==> src/rtl/weight_mem_loader_pkg.sv <==
// Shared codes for the weight-SRAM loader: memory select encodings, SRAM
// strobe levels, FSM states and a depth helper for the command range check.
package weight_mem_loader_pkg;

  typedef enum logic [1:0] {
    MEM_SEL_W    = 2'd0,
    MEM_SEL_U    = 2'd1,
    MEM_SEL_V    = 2'd2,
    MEM_SEL_RSVD = 2'd3
  } mem_sel_e;

  typedef enum logic [1:0] {
    LOADER_IDLE = 2'd0,
    LOADER_LOAD = 2'd1,
    LOADER_DONE = 2'd2
  } loader_state_e;

  localparam logic MEM_ACTIVE   = 1'b0;
  localparam logic MEM_INACTIVE = 1'b1;

  // Depth of the selected memory; the reserved code reports zero so any
  // command aimed at it fails the range check.
  function automatic logic [31:0] mem_depth(input mem_sel_e sel, input int w_aw,
                                            input int u_aw, input int v_aw);
    logic [31:0] depth;
    depth = 32'd0;
    case (sel)
      MEM_SEL_W: depth = 32'd1 << w_aw;
      MEM_SEL_U: depth = 32'd1 << u_aw;
      MEM_SEL_V: depth = 32'd1 << v_aw;
      default:   depth = 32'd0;
    endcase
    return depth;
  endfunction

endpackage

==> src/rtl/weight_mem_loader_sram_wr_port.sv <==
// Registered write-side driver for one SRAM: one active-low strobe cycle per
// enable, addr/din parked at zero whenever the memory is not being written.
module sram_wr_port #(
  parameter int ADDR_W = 10,
  parameter int DATA_W = 16
) (
  input  logic              clk,
  input  logic              rst_i,
  input  logic              en_i,
  input  logic [ADDR_W-1:0] addr_i,
  input  logic [DATA_W-1:0] din_i,
  output logic              cen_o,
  output logic              wen_o,
  output logic [ADDR_W-1:0] addr_o,
  output logic [DATA_W-1:0] din_o
);
  import weight_mem_loader_pkg::*;

  logic              cen_q;
  logic              wen_q;
  logic [ADDR_W-1:0] addr_q;
  logic [DATA_W-1:0] din_q;

  always_ff @(posedge clk) begin
    if (rst_i || !en_i) begin
      cen_q  <= MEM_INACTIVE;
      wen_q  <= MEM_INACTIVE;
      addr_q <= '0;
      din_q  <= '0;
    end else begin
      cen_q  <= MEM_ACTIVE;
      wen_q  <= MEM_ACTIVE;
      addr_q <= addr_i;
      din_q  <= din_i;
    end
  end

  assign cen_o  = cen_q;
  assign wen_o  = wen_q;
  assign addr_o = addr_q;
  assign din_o  = din_q;

endmodule

==> src/rtl/weight_mem_loader.sv <==
// Streams command-sized bursts of weight words into the W/U/V SRAMs at
// consecutive addresses, backing off whenever inference owns the memories.
module weight_mem_loader #(
  parameter int DATA_W   = 16,
  parameter int W_ADDR_W = 12,
  parameter int U_ADDR_W = 10,
  parameter int V_ADDR_W = 10,
  parameter int CNT_W    = 13
) (
  input  logic                clk,
  input  logic                rst,
  input  logic                cmd_valid,
  output logic                cmd_ready,
  input  logic [1:0]          cmd_mem_sel,
  input  logic [W_ADDR_W-1:0] cmd_base,
  input  logic [CNT_W-1:0]    cmd_len,
  input  logic                data_valid,
  output logic                data_ready,
  input  logic [DATA_W-1:0]   data_in,
  input  logic                comp_busy,
  output logic                w_mem_cen,
  output logic                w_mem_wen,
  output logic [W_ADDR_W-1:0] w_mem_addr,
  output logic [DATA_W-1:0]   w_mem_din,
  output logic                u_mem_cen,
  output logic                u_mem_wen,
  output logic [U_ADDR_W-1:0] u_mem_addr,
  output logic [DATA_W-1:0]   u_mem_din,
  output logic                v_mem_cen,
  output logic                v_mem_wen,
  output logic [V_ADDR_W-1:0] v_mem_addr,
  output logic [DATA_W-1:0]   v_mem_din,
  output logic                load_done,
  output logic                load_err
);
  import weight_mem_loader_pkg::*;

  loader_state_e       state_q;
  mem_sel_e            sel_q;
  logic [W_ADDR_W-1:0] base_q;
  logic [CNT_W-1:0]    len_q;
  logic [CNT_W-1:0]    idx_q;
  logic                done_q;
  logic                err_q;

  logic                beat;
  logic                last_beat;
  logic [W_ADDR_W-1:0] addr_d;
  logic [31:0]         cmd_end;
  logic [31:0]         cmd_depth;
  logic                cmd_bad;

  assign cmd_ready  = !rst && (state_q == LOADER_IDLE);
  assign data_ready = !rst && (state_q == LOADER_LOAD) && !comp_busy;
  assign beat       = data_valid && data_ready;
  assign last_beat  = (idx_q == len_q - CNT_W'(1));
  assign addr_d     = base_q + W_ADDR_W'(idx_q);

  // Range check in 32 bits so base+len cannot wrap before the compare.
  assign cmd_depth = mem_depth(mem_sel_e'(cmd_mem_sel), W_ADDR_W, U_ADDR_W, V_ADDR_W);
  assign cmd_end   = 32'(cmd_base) + 32'(cmd_len);
  assign cmd_bad   = (mem_sel_e'(cmd_mem_sel) == MEM_SEL_RSVD) || (cmd_end > cmd_depth);

  always_ff @(posedge clk) begin
    if (rst) begin
      state_q <= LOADER_IDLE;
      sel_q   <= MEM_SEL_W;
      base_q  <= '0;
      len_q   <= '0;
      idx_q   <= '0;
      done_q  <= 1'b0;
      err_q   <= 1'b0;
    end else begin
      done_q <= 1'b0;
      err_q  <= 1'b0;
      case (state_q)
        LOADER_IDLE: begin
          if (cmd_valid) begin
            if (cmd_bad) begin
              err_q <= 1'b1;
            end else begin
              sel_q  <= mem_sel_e'(cmd_mem_sel);
              base_q <= cmd_base;
              len_q  <= cmd_len;
              idx_q  <= '0;
              if (cmd_len == '0) begin
                state_q <= LOADER_DONE;
                done_q  <= 1'b1;
              end else begin
                state_q <= LOADER_LOAD;
              end
            end
          end
        end
        LOADER_LOAD: begin
          // done_q lands in the same cycle as the final write strobe
          if (beat) begin
            idx_q <= idx_q + CNT_W'(1);
            if (last_beat) begin
              state_q <= LOADER_DONE;
              done_q  <= 1'b1;
            end
          end
        end
        LOADER_DONE: state_q <= LOADER_IDLE;
        default:     state_q <= LOADER_IDLE;
      endcase
    end
  end

  assign load_done = done_q;
  assign load_err  = err_q;

  sram_wr_port #(.ADDR_W(W_ADDR_W), .DATA_W(DATA_W)) u_w_port (
    .clk    (clk),
    .rst_i  (rst),
    .en_i   (beat && (sel_q == MEM_SEL_W)),
    .addr_i (addr_d),
    .din_i  (data_in),
    .cen_o  (w_mem_cen),
    .wen_o  (w_mem_wen),
    .addr_o (w_mem_addr),
    .din_o  (w_mem_din)
  );

  sram_wr_port #(.ADDR_W(U_ADDR_W), .DATA_W(DATA_W)) u_u_port (
    .clk    (clk),
    .rst_i  (rst),
    .en_i   (beat && (sel_q == MEM_SEL_U)),
    .addr_i (addr_d[U_ADDR_W-1:0]),
    .din_i  (data_in),
    .cen_o  (u_mem_cen),
    .wen_o  (u_mem_wen),
    .addr_o (u_mem_addr),
    .din_o  (u_mem_din)
  );

  sram_wr_port #(.ADDR_W(V_ADDR_W), .DATA_W(DATA_W)) u_v_port (
    .clk    (clk),
    .rst_i  (rst),
    .en_i   (beat && (sel_q == MEM_SEL_V)),
    .addr_i (addr_d[V_ADDR_W-1:0]),
    .din_i  (data_in),
    .cen_o  (v_mem_cen),
    .wen_o  (v_mem_wen),
    .addr_o (v_mem_addr),
    .din_o  (v_mem_din)
  );

endmodule

==> config.mk <==
export PLATFORM = asap7
export DESIGN_NAME = weight_mem_loader
export DESIGN_NICKNAME = d
export VERILOG_FILES = /design/src/rtl/weight_mem_loader_pkg.sv /design/src/rtl/weight_mem_loader_sram_wr_port.sv /design/src/rtl/weight_mem_loader.sv
export SDC_FILE = /design/constraint.sdc
export NUM_CORES = 1
export LEC_CHECK = 0
export ABC_AREA = 1
export BUFFER_PORTS_ARGS = -buffer_cell BUFx2_ASAP7_75t_R
export CORE_MARGIN = 0.75
export CORE_UTILIZATION = 35
export CORNER = TC
export CTS_CLUSTER_SIZE = 28
export DETAILED_ROUTE_END_ITERATION = 12
export HOLD_SLACK_MARGIN = 15.0
export PLACE_DENSITY = 0.68
export SLEW_MARGIN = 20
export SYNTH_ARGS = -nofsm -noshare
export SYNTH_HDL_FRONTEND = slang
export SYNTH_SLANG_ARGS = --single-unit
==> constraint.sdc <==
# times in ps, capacitances in fF
create_clock -name clk -period 540 [get_ports clk]
set_input_delay 108 -clock clk [delete_from_list [all_inputs] [get_ports clk]]
set_output_delay 108 -clock clk [all_outputs]
set_load 0.5 [all_outputs]
==> asap7_excerpts/config.mk <==
# From asap7/config.mk (excerpt)
# The design's config.mk overrides what is set with ?=.
export DONT_USE_CELLS          = *x1p*_ASAP7* *xp*_ASAP7*
export DONT_USE_CELLS          += SDF* ICG*
export MIN_ROUTING_LAYER       ?= M2
export MIN_CLK_ROUTING_LAYER   ?= M4
export MAX_ROUTING_LAYER       ?= M7
==> asap7_excerpts/tech.lef <==
# From asap7/lef/asap7_tech_1x_201209.lef (excerpt)
LAYER M2
  TYPE ROUTING ;
  DIRECTION HORIZONTAL ;
  WIDTH 0.018 ;
  PITCH 0.045 0.036 ;
END M2
LAYER M3
  TYPE ROUTING ;
  DIRECTION VERTICAL ;
  PITCH 0.036 ;
  WIDTH 0.018 ;
END M3
LAYER M4
  TYPE ROUTING ;
  DIRECTION HORIZONTAL ;
  PITCH 0.048 ;
  WIDTH 0.024 ;
END M4
LAYER M5
  TYPE ROUTING ;
  DIRECTION VERTICAL ;
  PITCH 0.048 ;
  WIDTH 0.024 ;
END M5
LAYER M6
  TYPE ROUTING ;
  DIRECTION HORIZONTAL ;
  PITCH 0.064 ;
  WIDTH 0.032 ;
END M6
LAYER M7
  TYPE ROUTING ;
  DIRECTION VERTICAL ;
  PITCH 0.064 ;
  WIDTH 0.032 ;
  TYPE ROUTING ;
  DIRECTION VERTICAL ;
END M7
# From asap7/lef/asap7sc7p5t_28_R_1x_220121a.lef (excerpt)
SITE asap7sc7p5t
  CLASS CORE ;
  SIZE 0.054 BY 0.270 ;
END asap7sc7p5t
==> asap7_excerpts/setRC.tcl <==
# From asap7/setRC.tcl (excerpt)
# kohm/um and fF/um, for estimates until the routed wires are extracted.
set_layer_rc -layer M2 -resistance 4.62311E-02 -capacitance 1.84542E-01
set_layer_rc -layer M3 -resistance 3.63251E-02 -capacitance 1.53955E-01
set_layer_rc -layer M4 -resistance 2.03083E-02 -capacitance 1.89434E-01
set_layer_rc -layer M5 -resistance 1.93005E-02 -capacitance 1.71593E-01
set_layer_rc -layer M6 -resistance 1.18619E-02 -capacitance 1.76146E-01
set_layer_rc -layer M7 -resistance 1.25311E-02 -capacitance 1.47030E-01
set_wire_rc -signal -resistance 3.23151E-02 -capacitance 1.73323E-01
set_wire_rc -clock -resistance 5.13971E-02 -capacitance 1.44549E-01
==> asap7_excerpts/cells.lib <==
/* An excerpt, not the whole library; the values are those that the flow read. Cells: for some kinds
   of gate, the type with the most total area after synthesis of the first run. Some cells of the
   worst setup path after synthesis of the first run are included. Some of that path's arcs have
   their delay table, with only the index points near the path's slews and loads. Of an arc's
   conditions, only those that set its delay on the path are kept. Units and nominal conditions, the
   same in each file, are given once. Other cells, attributes and tables are omitted. */
/* asap7/lib/NLDM/asap7sc7p5t_AO_RVT_TT_nldm_211120.lib.gz */
library (asap7sc7p5t_AO_RVT_TT_nldm_211120) {
  delay_model : table_lookup;
  capacitive_load_unit (1,ff);
  leakage_power_unit : "1pW";
  time_unit : "1ps";
  voltage_unit : "1V";
  nom_temperature : 25;
  nom_voltage : 0.7;
  operating_conditions (PVT_0P7V_25C) {
    process : 1;
    temperature : 25;
    voltage : 0.7;
  }
  lu_table_template (delay_template_7x7_x1) {
    variable_1 : input_net_transition;
    variable_2 : total_output_net_capacitance;
  }
  cell (AO21x1_ASAP7_75t_R) {
    area : 0.08748;
    pin (Y) {
      direction : output;
      function : "(A1 * A2) + (B)";
      max_capacitance : 46.08;
      timing () {
        related_pin : "A1";
        timing_sense : positive_unate;
        timing_type : combinational;
        cell_fall (delay_template_7x7_x1) {
          index_1 ("20, 40");
          index_2 ("0.72, 1.44");
          values ( \
            "24.4273, 27.4572", \
            "29.9196, 33.0527" \
          );
        }
      }
    }
    pin (A1) {
      direction : input;
      capacitance : 0.556025;
    }
    pin (A2) {
      direction : input;
      capacitance : 0.57002;
    }
    pin (B) {
      direction : input;
      capacitance : 0.570737;
    }
  }
}
/* asap7/lib/NLDM/asap7sc7p5t_INVBUF_RVT_TT_nldm_220122.lib.gz */
library (asap7sc7p5t_INVBUF_RVT_TT_nldm_211120) {
  lu_table_template (delay_template_7x7_x1) {
    variable_1 : input_net_transition;
    variable_2 : total_output_net_capacitance;
  }
  cell (BUFx2_ASAP7_75t_R) {
    area : 0.0729;
    pin (Y) {
      direction : output;
      function : "A";
      max_capacitance : 92.16;
      timing () {
        related_pin : "A";
        timing_sense : positive_unate;
        timing_type : combinational;
        cell_fall (delay_template_7x7_x1) {
          index_1 ("10, 20, 40");
          index_2 ("2.88, 5.76, 11.52");
          values ( \
            "23.2247, 28.4881, 38.1668", \
            "26.8191, 32.0155, 41.7962", \
            "33.4216, 38.7057, 48.4234" \
          );
        }
      }
    }
    pin (A) {
      direction : input;
      capacitance : 0.534279;
    }
  }
  cell (INVx1_ASAP7_75t_R) {
    area : 0.04374;
    leakage_power () {
      value : 51.1588;
    }
    pin (Y) {
      direction : output;
      function : "!A";
      max_capacitance : 46.08;
      timing () {
        related_pin : "A";
        timing_sense : negative_unate;
        timing_type : combinational;
        cell_fall (delay_template_7x7_x1) {
          index_1 ("40, 80");
          index_2 ("1.44, 2.88, 5.76");
          values ( \
            "17.8226, 24.5832, 35.049", \
            "23.7179, 33.1966, 47.1425" \
          );
        }
      }
    }
    pin (A) {
      direction : input;
      capacitance : 0.619928;
    }
  }
}
/* asap7/lib/NLDM/asap7sc7p5t_OA_RVT_TT_nldm_211120.lib.gz */
library (asap7sc7p5t_OA_RVT_TT_nldm_211120) {
  lu_table_template (delay_template_7x7_x1) {
    variable_1 : input_net_transition;
    variable_2 : total_output_net_capacitance;
  }
  cell (OA21x2_ASAP7_75t_R) {
    area : 0.10206;
    pin (Y) {
      direction : output;
      function : "(A1 * B) + (A2 * B)";
      max_capacitance : 92.16;
      timing () {
        related_pin : "A2";
        timing_sense : positive_unate;
        timing_type : combinational;
        cell_fall (delay_template_7x7_x1) {
          index_1 ("10, 20");
          index_2 ("1.44, 2.88");
          values ( \
            "25.1128, 28.5773", \
            "28.2634, 31.7266" \
          );
        }
      }
    }
    pin (A1) {
      direction : input;
      capacitance : 0.554684;
    }
    pin (A2) {
      direction : input;
      capacitance : 0.584891;
    }
    pin (B) {
      direction : input;
      capacitance : 0.572654;
    }
  }
}
/* asap7/lib/NLDM/asap7sc7p5t_SEQ_RVT_TT_nldm_220123.lib */
library (asap7sc7p5t_SEQ_RVT_TT_nldm_220123) {
  cell (DFFHQNx1_ASAP7_75t_R) {
    area : 0.2916;
    leakage_power () {
      value : 229.737;
    }
    pin (QN) {
      direction : output;
      function : "IQN";
      max_capacitance : 46.08;
    }
    pin (CLK) {
      direction : input;
      capacitance : 0.474736;
    }
    pin (D) {
      direction : input;
      capacitance : 0.558822;
    }
    ff (IQN,IQNN) {
      clocked_on : "CLK";
      next_state : "!D";
    }
  }
}
/* asap7/lib/NLDM/asap7sc7p5t_SIMPLE_RVT_TT_nldm_211120.lib.gz */
library (asap7sc7p5t_SIMPLE_RVT_TT_nldm_211120) {
  lu_table_template (delay_template_7x7_x1) {
    variable_1 : input_net_transition;
    variable_2 : total_output_net_capacitance;
  }
  cell (FAx1_ASAP7_75t_R) {
    area : 0.20412;
    pin (CON) {
      direction : output;
      function : "(!A * !B) + (!A * !CI) + (!B * !CI)";
      max_capacitance : 46.08;
      timing () {
        related_pin : "CI";
        timing_sense : negative_unate;
        timing_type : combinational;
        when : "(!A * B)";
        cell_rise (delay_template_7x7_x1) {
          index_1 ("10, 20");
          index_2 ("0.72, 1.44, 2.88");
          values ( \
            "20.0723, 25.8776, 37.3081", \
            "23.0903, 28.9828, 40.3977" \
          );
        }
      }
    }
    pin (SN) {
      direction : output;
      function : "(A * B * !CI) + (A * !B * CI) + (!A * B * CI) + (!A * !B * !CI)";
      max_capacitance : 46.08;
    }
    pin (A) {
      direction : input;
      capacitance : 1.82696;
    }
    pin (B) {
      direction : input;
      capacitance : 1.99671;
    }
    pin (CI) {
      direction : input;
      capacitance : 1.49446;
    }
  }
  cell (NAND2x1_ASAP7_75t_R) {
    area : 0.08748;
    pin (Y) {
      direction : output;
      function : "(!A) + (!B)";
      max_capacitance : 46.08;
      timing () {
        related_pin : "A";
        timing_sense : negative_unate;
        timing_type : combinational;
        cell_fall (delay_template_7x7_x1) {
          index_1 ("5, 10, 20");
          index_2 ("0.72, 1.44, 2.88");
          values ( \
            "7.47976, 9.5856, 13.7298", \
            "8.81233, 10.9406, 15.108", \
            "10.6367, 13.1409, 17.5877" \
          );
        }
      }
    }
    pin (A) {
      direction : input;
      capacitance : 0.990183;
    }
    pin (B) {
      direction : input;
      capacitance : 0.990331;
    }
  }
  cell (NAND3x1_ASAP7_75t_R) {
    area : 0.16038;
    leakage_power () {
      value : 116.986;
    }
    pin (Y) {
      direction : output;
      function : "(!A) + (!B) + (!C)";
      max_capacitance : 46.08;
    }
    pin (A) {
      direction : input;
      capacitance : 1.29358;
    }
    pin (B) {
      direction : input;
      capacitance : 1.26033;
    }
    pin (C) {
      direction : input;
      capacitance : 1.208;
    }
  }
  cell (NOR2x1_ASAP7_75t_R) {
    area : 0.08748;
    leakage_power () {
      value : 82.0628;
    }
    pin (Y) {
      direction : output;
      function : "(!A * !B)";
      max_capacitance : 46.08;
    }
    pin (A) {
      direction : input;
      capacitance : 1.00136;
    }
    pin (B) {
      direction : input;
      capacitance : 1.01718;
    }
  }
  cell (NOR2x2_ASAP7_75t_R) {
    area : 0.1458;
    pin (Y) {
      direction : output;
      function : "(!A * !B)";
      max_capacitance : 92.16;
      timing () {
        related_pin : "B";
        timing_sense : negative_unate;
        timing_type : combinational;
        cell_fall (delay_template_7x7_x1) {
          index_1 ("40, 80, 160");
          index_2 ("1.44, 2.88, 5.76");
          values ( \
            "15.4181, 19.7415, 26.3428", \
            "20.3562, 26.1443, 35.2838", \
            "27.1927, 35.0518, 47.4939" \
          );
        }
      }
    }
    pin (A) {
      direction : input;
      capacitance : 1.93079;
    }
    pin (B) {
      direction : input;
      capacitance : 2.05083;
    }
  }
}
## Word level (Yosys, flattened, before mapping)

Index checks and enable logic that the tools add are counted.

- Register bits: 127
- Input port bits: 48
- Output and inout bits: 90

- Add/sub/neg operators: 4
- Magnitude comparators: 1
- Eq/ne operators: 11
- Multiplexer cells: 21
- Bitwise operators: 3
- Reduce and logical (&&, ||, !) cells: 26

Operators with widths:

| kind | number |
|---|---|
| $pmux W13 S2 | 2 |
| $mux W13 | 3 |
| $gt A14 B32 Y1 | 1 |
| $add A12 B13 Y14 | 1 |
| $add A13 B1 Y13 const B | 1 |
| $eq A13 B13 Y1 | 1 |
| $logic_not A13 Y1 | 1 |
| $sub A13 B1 Y13 const B | 1 |
| $add A12 B12 Y12 | 1 |
| $mux W2 | 5 |
| $mux W1 | 9 |
| $ne A2 B2 Y1 const B | 4 |
| $reduce_and A4 Y1 | 2 |
| $logic_and A1 B1 Y1 | 7 |
| $eq A2 B1 Y1 const B | 3 |
| $eq A2 B2 Y1 const B | 3 |
| $logic_not A2 Y1 | 3 |
| $logic_not A1 Y1 | 5 |
| $logic_or A1 B1 Y1 | 4 |
| $pmux W2 S2 | 1 |
| $not A1 Y1 | 3 |
| $reduce_and A3 Y1 | 1 |
| $reduce_or A3 Y1 | 1 |
| $pmux W1 S2 | 1 |
| 2 further kinds | 2 |

## Longest topological paths before layout

Gate-level depths: netlist of the first run.

- Depth after elaboration: 8
- Mapped depth: 17

## Cells and area by module

Synthesis of the first run repeated with hierarchy kept, for this count alone.

- Cell total of the unflattened synthesis: 911
- Area, all modules: 122.793 sq um

Modules (own cells, without submodules):

| module | times used | cells each | area each (sq um) | sequential area each (sq um) |
|---|---|---|---|---|
| weight_mem_loader | 1 | 560 | 67.258 | 12.830 |
| sram_wr_port (u_u_port ...) | 2 | 114 | 18.706 | 7.873 |
| sram_wr_port (u_w_port) | 1 | 123 | 18.123 | 8.456 |

## Least setup slack after synthesis of the first run

OpenSTA, ideal clock, no wires.

- Path type: input -> register
- Start: input cmd_base[0]
- End: register len_q[0]
- Library setup time: 21.5 ps
- Arrival time: 469.5 ps
- Data required time: 518.5 ps
- Slack: 49.1 ps
- Stages: 16
- Buffers on the path: 2
- Cells stage by stage: NAND2x1 OA21x2 BUFx3 FAx1 INVx1 NOR3x1 OAI21x1 NAND2x1 XNOR2x2 OAI21x1 OAI21x1 AOI21x1 NOR2x2 BUFx2 AO21x1 AOI21x1

- Word-level cells in the longest chain between the ends: 5

RTL lines:

| item | line | source |
|---|---|---|
| start: declaration | weight_mem_loader.sv:15 | `input logic [W_ADDR_W-1:0] cmd_base,` |
| $add A12 B13 Y14 | weight_mem_loader.sv:61 | `assign cmd_end = 32'(cmd_base) + 32'(cmd_len);` |
| $gt A14 B32 Y1 | weight_mem_loader.sv:62 | `assign cmd_bad = (mem_sel_e'(cmd_mem_sel) == MEM_SEL_RSVD) \|\| (cmd_end > cmd_depth);` |
| $logic_or A1 B1 Y1 | weight_mem_loader.sv:62 |  |
| $not A1 Y1 (no source line) | - |  |
| $reduce_and A3 Y1 (no source line) | - |  |
| end signal: assignment | weight_mem_loader.sv:84 | `len_q <= cmd_len;` |
| end: declaration | weight_mem_loader.sv:41 | `logic [CNT_W-1:0] len_q;` |

Every way passes these cells.
A chain may end at the register's enable or synchronous reset.

## Final worst setup path of the first run

- Start: input cmd_len[0]
- End: register base_q[6]

- Word-level cells in the longest chain between the ends: 5

RTL lines:

| item | line | source |
|---|---|---|
| start: declaration | weight_mem_loader.sv:16 | `input logic [CNT_W-1:0] cmd_len,` |
| $add A12 B13 Y14 | weight_mem_loader.sv:61 |  |
| $gt A14 B32 Y1 | weight_mem_loader.sv:62 |  |
| $logic_or A1 B1 Y1 | weight_mem_loader.sv:62 |  |
| $not A1 Y1 (no source line) | - |  |
| $reduce_and A3 Y1 (no source line) | - |  |
| end signal: assignment | weight_mem_loader.sv:83 | `base_q <= cmd_base;` |
| end: declaration | weight_mem_loader.sv:40 | `logic [W_ADDR_W-1:0] base_q;` |

Every way passes these cells.

## The excerpt's cells in the synthesized netlist of the first run

Instances and area:

| cell | number | area of all instances (sq um) |
|---|---|---|
| DFFHQNx1 | 127 | 37.033 |
| NOR2x1 | 107 | 9.360 |
| NAND3x1 | 49 | 7.859 |
| INVx1 | 179 | 7.829 |
| AO21x1 | 43 | 3.762 |
| NAND2x1 | 40 | 3.499 |
| BUFx2 | 28 | 2.041 |
| OA21x2 | 15 | 1.531 |
| FAx1 | 4 | 0.816 |
| NOR2x2 | 1 | 0.146 |
| other types (24) | 241 | 28.868 |
| all cells | 834 | 102.745 |

## Slew, load and delay along the worst setup path after synthesis of the first run

OpenSTA, ideal clock, no wires.

- Path type: input -> register
- Arrival at the input port: 108.0 ps

Arcs:

| cell | pins | edges | input transition (ps) | fanout | load capacitance (fF) | arc delay (ps) |
|---|---|---|---|---|---|---|
| NAND2x1 | A to Y | rise to fall | 0.0 | 2 | 1.20 | 7.5 |
| OA21x2 | A2 to Y | fall to fall | 10.4 | 1 | 0.63 | 23.3 |
| BUFx3 | A to Y | fall to fall | 8.6 | 3 | 3.76 | 21.3 |
| FAx1 | CI to CON | fall to rise | 13.2 | 3 | 2.07 | 31.8 |
| INVx1 | A to Y | rise to fall | 55.8 | 2 | 2.33 | 25.0 |
| NOR3x1 | C to Y | fall to rise | 28.1 | 3 | 2.82 | 25.9 |
| OAI21x1 | A2 to Y | rise to fall | 33.5 | 1 | 0.99 | 14.1 |
| NAND2x1 | B to Y | fall to rise | 15.5 | 3 | 2.46 | 19.3 |
| XNOR2x2 | B to Y | rise to fall | 28.3 | 2 | 1.87 | 41.0 |
| OAI21x1 | B to Y | fall to rise | 13.5 | 1 | 0.95 | 9.0 |
| OAI21x1 | A2 to Y | rise to fall | 20.5 | 1 | 0.96 | 12.0 |
| AOI21x1 | A2 to Y | fall to rise | 13.3 | 8 | 6.47 | 34.9 |
| NOR2x2 | B to Y | rise to fall | 62.2 | 4 | 2.33 | 21.3 |
| BUFx2 | A to Y | fall to fall | 25.4 | 10 | 6.97 | 35.9 |
| AO21x1 | A1 to Y | fall to fall | 27.8 | 1 | 0.96 | 27.6 |
| AOI21x1 | A2 to Y | fall to rise | 12.2 | 1 | 0.56 | 11.5 |

- Arrival time: 469.5 ps
- Data required time: 518.5 ps
- Slack: 49.1 ps

==> out/metrics.cfg, run 1 <==
[cts]
cts_resized = 0
clock_latency_ps = 86
ctsHoldBuffers = 0
postCtsSetupBuffers = 0
clk_path_buf_depth = 2
cts-root-buf = BUFx4
cts_tree = done
h-tree-depth = 4
numCtsBuffers = 17
clkSinkCount = 127
clk_pin_slew_worst_paths_ps = 16

[run_status]
run_status = completed

[yosys]
synth-main-ff-cell = DFFHQNx1
syn_inst = 834
ys_ff_latch = 127
yosysWarningCount = 1
syn-num-nets = 886
ys_types = 34
async_flop_share = 0
syn_area_per_cell_sq_um = 0.123
seq_area_frac_synth = 0.360
synth.cell_area_sq_um = 103

[timing]
slew_headroom = 0.410
clock_skew_ps = 10.5
min_period_ps = 456
period_share = 0.844
setup_viol = 0
tightest_slew_ps = 189
rsz0062_at_grt = no
finalMaxSlewViolations = 0
tns_ps = 0
final_hold_viol_count = 0
fmax_mhz = 2200

[critical_path]
cp.arrival_ps = 511
r2r_cells = 12
worstPathRequired_ps = 596
critPathCaptureType = register
crit_type = in -> reg
r2r_setup_slack_ps = 89
worstReg2RegEnd = load_done
setup.worst_path.start_class = primary input
r2r_start = len_q[0]
crit_fanout = 49

[drt]
detail-route-antenna-nets = 0
routedWlPerCell_microns = 1.62
viasPerCell = 5.90
dr.first_iter.drc_count = 80
route.detailed.drc = 0
finalWirelength_mm = 1.78
vias = 6488
drt_pass1_iterations = 4

[floorplan]
fp.dieH_microns = 18.6
initial_core_util = 0.353
dieArea_sq_um = 347
num_rows = 63
ioPinCount = 138
core_sq_um = 291
dieWidth_microns = 18.6

[global_routing]
grt_pass1_wl_mm = 2.88
grt_max_degree = 52
grt_pass1_vias = 6018
track_usage = 0.0638
overflow = 0

[placed_design]
hpwl_mm = 1.41
gp_congestion = 0.511
numPortBuffers = 137

[power]
ir_worst_vdd_mv = 2.30
power_switching_uw = 211
swShare = 0.283
pwr-share-seq = 0.386
p_int_uw = 534
powerDensity_nw_per_um2 = 6200
p_clk_frac = 0.451
p_comb_frac = 0.163
p_leak_uw = 0.107

[final_layout]
n_antenna_cell = 0
fin_nets = 1013
drive_gt1_frac = 0.296
utilization = 0.413
layout_commonest_cell = INVx1
area_delta_synth_final_pct = 17.1
layout_common_cells = 179 x INVx1, 138 x BUFx2, 127 x DFFHQNx1

[min_path]
hold_depth = 2
hold_end = u_w_port.din_o[1]
hold_path_class = in -> reg
min_from = data_in[1]

[run]
max-cap-violations = 0

-- registers in the layout, indices dropped and copies added (netlist names) --
signal / count
u_v_port.din_o: 16
state_q: 2
u_u_port.cen_o: 1
u_w_port.cen_o: 1
u_u_port.din_o: 16
len_q: 13
sel_q: 2
idx_q: 13
base_q: 12
u_v_port.addr_o: 10
load_err: 1
load_done: 1
u_v_port.wen_o: 1
u_w_port.din_o: 16
u_w_port.addr_o: 12
u_u_port.addr_o: 10
-- worst max-delay path by stage --
| stage | startpoint | to | slack (ps) |
|---|---|---|---|
| floorplan | cmd_base[0] | len_q[0] | 49 |
| CTS | len_q[0] | load_done | 86 |
| detailed placement | cmd_len[1] | base_q[10] | 15 |
| global placement | cmd_len[1] | base_q[0] | 20 |
| global route | len_q[0] | load_done | 62 |
| finish | cmd_len[0] | base_q[6] | 84 |
-- cells by family after synthesis --
| kind of cell | share of synthesized area |
|---|---|
| and+or+nand+nor | 0.286 |
| buffers and inverters | 0.111 |
| AOI/OAI and AO/OA | 0.172 |
| adders and majority gates | 0.00922 |
| xor gates and xnor gates | 0.0609 |
| DFF | 0.360 |
-- power by group through the flow --
stage | clock network (uW) | registers, uW | logic, uW
5_1_grt | 349 | 287 | 128
3_5_place_dp | 0 | 297 | 122
6_report | 336 | 288 | 122
2_1_floorplan | 0 | 296 | 109
4_1_cts | 340 | 288 | 123
3_3_place_gp | 0 | 297 | 121
-- metrics by stage --
stage	area, sq um	total power [uW]	setup WS, ps	hold WS, ps	std cells
after floorplan	103	405	49.1	64.3	834
after global placement	114	418	20.2	66.2	1068
after detailed placement	114	419	14.6	66.9	1068
after CTS	120	750	85.6	44.4	1100
after global routing	120	764	61.6	39.3	1100
final	120	745	84.5	43.6	1100
-- synth_stat cells, types with 15 or more instances --
| cell | n | area share |
|---|---|---|
| OAI21x1 | 36 | 0.041 |
| INVx1 | 179 | 0.076 |
| AOI21x1 | 64 | 0.073 |
| BUFx2 | 28 | 0.020 |
| XOR2x2 | 30 | 0.047 |
| OA21x2 | 15 | 0.015 |
| AND2x2 | 44 | 0.037 |
| NAND2x1 | 40 | 0.034 |
| DFFHQNx1 | 127 | 0.36 |
| NAND3x1 | 49 | 0.076 |
| NOR2x1 | 107 | 0.091 |
| AO21x1 | 43 | 0.037 |
-- worst max-delay path, stage by stage --
cell	delay (ps)
BUFx2	21
NAND2x1	14
OA21x2	33
FAx1	36
INVx1	26
NOR3x1	27
OAI21x1	15
NAND2x1	20
XNOR2x2	42
OAI21x1	9
OAI21x1	12
AOI21x1	25
NOR2x2	15
BUFx6f	45
AO21x1	38
AOI21x1	13
-- area by class of cell --
cell class	instances	area (sq um)
fill	1414	171
multi-input combinational	488	54.3
sequential	127	37.0
timing repair buffer	146	10.9
inverter	181	7.95
clock buffer	22	4.96
tap	126	3.67
clock inverter	10	1.44
-- per-layer routing --
metal,global-route usage,routed length (microns),part of all wire,vias to the layer above
M7,0,0,0,-
M6,0,0,0,0
M5,0.0184,45,0.025,0
M4,0.0174,149,0.084,44
M3,0.109,733,0.41,268
M2,0.170,855,0.48,3367
M1,-,-,-,2809
Power figures use the tool's default switching activity.
==> inputs of run 2 (changes only) <==
- PLACE_DENSITY: 0.68 -> 0.7
- clock period: 540 -> 360 ps (I/O delays scaled with it)
==> out/metrics.cfg, run 2 (synthesis gave the netlist of run 1 again) <==
[run_status]
run_status = finished with violations  ; was completed
violations = negative setup slack

[global_routing]
grt_most_used_layer = M2  ; unchanged
track_usage = 0.0710  ; was 0.0638
overflow = 0  ; unchanged
gr-usage-m2 = 0.164  ; was 0.170
grt_max_degree = 51  ; was 52
grt_use_m3 = 0.142  ; was 0.109
grt_pass1_vias = 6819  ; was 6,018
use_m4 = 0.0239  ; was 0.0174
grt_pass1_wl_mm = 3.19  ; was 2.88 mm

[final_layout]
n_antenna_cell = 0  ; unchanged
fill_cells = 1356  ; was 1,414
area_delta_synth_final_pct = 32.9  ; was 17.1%
regArea_sq_um = 37.0  ; unchanged
utilization = 0.469  ; was 0.413
layout_commonest_cell = INVx1  ; unchanged
fin_nets = 1141  ; was 1,013
multi_input_area_sq_um = 57.1  ; was 54.3 sq um
fin_cells = 1228  ; was 1,100
drive_gt1_frac = 0.402  ; was 0.296
layout_common_cells = 176 x INVx1, 149 x BUFx2, 127 x DFFHQNx1  ; was 179 x INVx1, 138 x BUFx2, 127 x DFFHQNx1

[placed_design]
post-place-ws_ps = -110  ; was 14.6 ps
dpl.cell_count = 1154  ; was 1,068
gp_congestion = 0.536  ; was 0.511
hpwl_mm = 1.56  ; was 1.41 mm
numPortBuffers = 137  ; unchanged

[drt]
drt_pass1_iterations = 3  ; was 4
dr.first_iter.drc_count = 95  ; was 80
m3WireLength_microns = 942  ; was 733 microns
route.detailed.drc = 0  ; unchanged
finalWirelength_mm = 1.99  ; was 1.78 mm
detail-route-antenna-nets = 0  ; unchanged
viasPerCell = 5.81  ; was 5.90
m4_wirelength_microns = 187  ; was 149 microns
wl_m2_microns = 814  ; was 855 microns
vias = 7134  ; was 6,488
routedWlPerCell_microns = 1.62  ; about the same

[cts]
clkSinkCount = 127  ; unchanged
numCtsBuffers = 17  ; unchanged
clk_path_buf_depth = 2  ; unchanged
clk_pin_slew_worst_paths_ps = 17  ; was 16 ps
cts_tree = done  ; unchanged
clock_latency_ps = 84  ; was 86 ps
cts-root-buf = BUFx4  ; unchanged
h-tree-depth = 4  ; unchanged

[critical_path]
crit_chain = INVx2, FAx1, INVx1, FAx1, INVx1, OA21x2, AO21x1, AOI211x1, AOI21x1, AND2x2, OA21x2, AO21x1, BUFx3, NAND3x1, AOI21x1  ; was BUFx2, NAND2x1, OA21x2, FAx1, INVx1, NOR3x1, OAI21x1, NAND2x1, XNOR2x2, OAI21x1, OAI21x1, AOI21x1, NOR2x2, BUFx6f, AO21x1, AOI21x1
critPathTopFamily = compound AO/OA/AOI/OAI gates  ; unchanged
slowest_delay_ps = 65  ; was 45 ps
critPathCaptureType = register  ; unchanged
crit_type = reg -> reg  ; was in -> reg
worstPathRequired_ps = 435  ; was 596 ps
crit_buf_inv = 4  ; was 3
crit_fanout = 3  ; was 49
cp.arrival_ps = 455  ; was 511 ps
setup.worst_path.start_class = register  ; was primary input
cp_slowest_cell = DFFHQNx1  ; was BUFx6f

[floorplan]
dieWidth_microns = 18.6  ; unchanged
core_sq_um = 291  ; unchanged
ioPinCount = 138  ; unchanged
fp.dieH_microns = 18.6  ; unchanged
dieArea_sq_um = 347  ; unchanged
num_rows = 63  ; unchanged
initial_core_util = 0.353  ; unchanged

[timing]
tightest_slew_ps = 191  ; was 189 ps
final_hold_viol_count = 0  ; unchanged
clock_skew_ps = 5.43  ; was 10.5 ps
setup_viol = 49  ; was 0
min_period_ps = 380
finalMaxSlewViolations = 0  ; unchanged
period_share = 1.05
slew_headroom = 0.404  ; was 0.410
rsz0062_at_grt = yes  ; was no
holdWs_ps = 19.9  ; was 43.6 ps
fmax_mhz = 2630
setup_ws_ps = -19.7  ; was 84.5 ps

[power]
ir_worst_vdd_mv = 3.34  ; was 2.30 mV
powerDensity_nw_per_um2 = 8600  ; was 6200 nW/um^2
p_leak_uw = 0.132  ; was 0.107 uW

[min_path]
hold_path_class = in -> reg  ; unchanged

[run]
max-cap-violations = 0  ; unchanged

[run 2: changes by cell type in the layout (fill, tap and decap cells not counted), sizes merged]
cell / before / now
BUF: 168 / 294
CKINVDC: 2 / 4
[run 2: worst reg2reg max path: stages, from the launching register on]
cell and delay, ps:
DFFHQNx1 65, INVx2 15, FAx1 24, INVx1 18
FAx1 23, INVx1 24, OA21x2 28, AO21x1 24
AOI211x1 19, AOI21x1 15, AND2x2 25, OA21x2 25
AO21x1 24, BUFx3 20, NAND3x1 12, AOI21x1 11
[run 2: power by group]
part | switching [uW] | leakage (uW) | internal (uW) | total, uW
sequential | 4.27 | 0.0278 | 426 | 431
combinational | 140 | 0.0958 | 114 | 255
clock | 206 | 0.00844 | 283 | 489
[run 2: final timing paths]
kind / depth (start not counted) / slack (ps) / to / from
min: 3 / 20 / sel_q[1] / cmd_mem_sel[1]
max reg2reg: 15 / -20 / u_w_port.addr_o[11] / base_q[1]
min reg2reg: 2 / 71 / len_q[6] / len_q[6]
max: 15 / -20 / u_w_port.addr_o[11] / base_q[1]
[run 2: cell type report]
cell class                      instances  share of cell area
Multi-Input combinational cell        488               0.418
Sequential cell                       127               0.271
Timing Repair Buffer                  274               0.177
Inverter                              181              0.0585
Clock buffer                           20              0.0326
Tap cell                              126              0.0269
Clock inverter                         12              0.0157
[run 2: what timing repair did]
item                       4_1_cts  5_1_grt
setup endpoints to repair       50       54
gates resized for setup         44       20
setup buffers                   15        6
hold buffers                    16        0
gates cloned                     7        0
hold endpoints to repair        47        0
pin swaps                       33       26
[run 2: per-layer routing]
layer	vias to the layer above	share of wire
M6	0	0
M7	-	0
M1	3047	-
M4	49	0.094
M3	325	0.47
M5	0	0.020
M2	3713	0.41
[run 2: through the flow]
step                      total power [uW]  instance area (sq um)  TNS, ps
after floorplan                        610                    103    -3685
after global placement                 658                    122    -4295
after detailed placement               660                    122    -4488
after CTS                             1160                    134     -146
after global routing                  1200                    137     -830
final                                 1170                    137     -413
==> inputs of run 3 (changes only) <==
- PLACE_DENSITY: 0.7 -> 0.68
- clock period: 360 -> 393 ps (I/O delays scaled with it)
==> out/metrics.cfg, run 3 (synthesis gave the netlist of run 1 again) <==
[critical_path]
cp.arrival_ps = 454  ; was 455 ps
crit_fanout = 3  ; unchanged
critPathCaptureType = register  ; unchanged
crit_chain = NOR2x1, FAx1, INVx1, FAx1, INVx1, OA21x2, AO21x1, AOI211x1, AOI21x1, AND2x2, OA21x2, AO21x1, AO21x1, AOI21x1  ; was INVx2, FAx1, INVx1, FAx1, INVx1, OA21x2, AO21x1, AOI211x1, AOI21x1, AND2x2, OA21x2, AO21x1, BUFx3, NAND3x1, AOI21x1
crit_type = reg -> reg  ; unchanged
worstPathRequired_ps = 459  ; was 435 ps
cp_slowest_cell = DFFHQNx1  ; unchanged
crit_top_cell = AO21x1
setup.worst_path.start_class = register  ; unchanged
r2r_cells = 14  ; was 15
worstReg2RegEnd = u_w_port.addr_o[11]  ; unchanged
r2r_setup_slack_ps = 6  ; was -20 ps
slowest_delay_ps = 57  ; was 65 ps
r2r_start = base_q[0]  ; was base_q[1]

[drt]
m4_wirelength_microns = 169  ; was 187 microns
m3WireLength_microns = 868  ; was 942 microns
vias = 6838  ; was 7,134
dr.first_iter.drc_count = 135  ; was 95
routedWlPerCell_microns = 1.59  ; was 1.62 microns
route.detailed.drc = 0  ; unchanged
wl_m2_microns = 800  ; was 814 microns
finalWirelength_mm = 1.88  ; was 1.99 mm
detail-route-antenna-nets = 0  ; unchanged
viasPerCell = 5.78  ; was 5.81
drt_pass1_iterations = 2  ; was 3

[final_layout]
fill_cells = 1378  ; was 1,356
drive_gt1_frac = 0.356  ; was 0.402
multi_input_area_sq_um = 54.5  ; was 57.1 sq um
area_delta_synth_final_pct = 24.3  ; was 32.9%
layout_common_cells = 177 x INVx1, 150 x BUFx2, 127 x DFFHQNx1  ; was 176 x INVx1, 149 x BUFx2, 127 x DFFHQNx1
fin_nets = 1096  ; was 1,141
fin_cells = 1183  ; was 1,228
layout_commonest_cell = INVx1  ; unchanged
regArea_sq_um = 37.0  ; unchanged
n_antenna_cell = 0  ; unchanged
fin_area_sq_um = 128  ; was 137 sq um

[cts]
numCtsBuffers = 17  ; unchanged
clk_pin_slew_worst_paths_ps = 15  ; was 17 ps
h-tree-depth = 4  ; unchanged
clk_path_buf_depth = 2  ; unchanged
clkSinkCount = 127  ; unchanged
cts_tree = done  ; unchanged
cts-root-buf = BUFx4  ; unchanged
clock_latency_ps = 84  ; about the same

[timing]
slew_headroom = 0.361  ; was 0.404
setup_ws_ps = 5.72  ; was -19.7 ps
clock_skew_ps = 7.66  ; was 5.43 ps
fmax_mhz = 2580  ; was 2630 MHz
period_share = 0.985  ; was 1.05
min_period_ps = 387  ; was 380 ps
final_hold_viol_count = 0  ; unchanged
setup_viol = 0  ; was 49
rsz0062_at_grt = yes  ; unchanged
finalMaxSlewViolations = 0  ; unchanged
holdWs_ps = 25.3  ; was 19.9 ps
tightest_slew_ps = 204  ; was 191 ps

[min_path]
min_from = cmd_mem_sel[0]  ; was cmd_mem_sel[1]
hold_depth = 3  ; unchanged
hold_path_class = in -> reg  ; unchanged
hold_end = sel_q[0]  ; was sel_q[1]

[power]
total_power_uw = 1010  ; was 1170 uW
powerDensity_nw_per_um2 = 7870  ; was 8600 nW/um^2
ir_worst_vdd_mv = 3.12  ; was 3.34 mV
p_leak_uw = 0.119  ; was 0.132 uW

[global_routing]
overflow = 0  ; unchanged
grt_pass1_vias = 6497  ; was 6,819
track_usage = 0.0674  ; was 0.0710
grt_pass1_wl_mm = 3.03  ; was 3.19 mm
grt_max_degree = 43  ; was 51

[placed_design]
hpwl_mm = 1.54  ; was 1.56 mm
post-place-ws_ps = -87.7  ; was -110 ps
placed_area_sq_um = 120  ; was 122 sq um
numPortBuffers = 137  ; unchanged
gp_congestion = 0.546  ; was 0.536
dpl.cell_count = 1129  ; was 1,154

[floorplan]
num_rows = 63  ; unchanged
ioPinCount = 138  ; unchanged
initial_core_util = 0.353  ; unchanged
dieWidth_microns = 18.6  ; unchanged
fp.dieH_microns = 18.6  ; unchanged
core_sq_um = 291  ; unchanged
dieArea_sq_um = 347  ; unchanged

[run]
max-cap-violations = 0  ; unchanged

[run_status]
run_status = completed  ; was finished with violations

-- run 3: cell count changes in the layout (fill, tap and decap cells not counted), sizes merged --
cell	change
CKINVDC	-2
INV	+2
BUF	-45
-- run 3: power breakdown --
group	internal [uW]	total, uW	switching [uW]
sequential	391	395	4.00
combinational	85.0	199	114
clock	234	412	178
total	710	1010	295
-- run 3: how the worst max path moves through the flow --
stage,from,slack (ps),end,depth (start not counted)
final,base_q[0],6,u_w_port.addr_o[11],14
after global routing,base_q[0],-10,u_w_port.addr_o[11],14
after CTS,cmd_base[1],6,base_q[3],17
after detailed placement,cmd_base[1],-88,len_q[8],17
after global placement,cmd_base[1],-83,len_q[8],17
after floorplan,cmd_base[0],-64,load_done,16
-- run 3: metal layers --
metal  vias to the layer above  share of wire  global-route usage
M7                           -              0                   0
M6                           0              0                   0
M5                           0          0.020              0.0170
M4                          48          0.090              0.0250
M3                         279           0.46               0.129
M2                        3536           0.43               0.158
M1                        2975              -                   -
-- run 3: cell type report --
class,instances,share of cell area
multi-input cells,488,0.427
flip-flops and latches,127,0.290
repair buffers,229,0.147
inverters,181,0.0625
clock buffers,20,0.0320
well taps,126,0.0288
clock inverters,12,0.0127
-- run 3: timing repair --
item | 4_1_cts | 5_1_grt
hold buffers | 9 | 7
gates resized for setup | 0 | 16
gates cloned | 0 | 2
setup buffers | 1 | 3
hold endpoints to repair | 9 | 7
setup endpoints to repair | 27 | 28
pin swaps | 1 | 5
-- run 3: stage by stage --
stage | utilization | setup TNS, ps
floorplan | - | -2442
global placement | 0.411 | -3196
detailed placement | 0.411 | -3402
CTS | 0.433 | 0
global route | 0.438 | -14.6
finish | 0.438 | 0
-- run 3: critical path, delay by kind of cell, from the launching register on --
kind            cells  cell delay (ps)
compound gates      8              179
fa+ha+maj           2               46
buf+inv             2               41
flops               1               57
simple gates        2               45
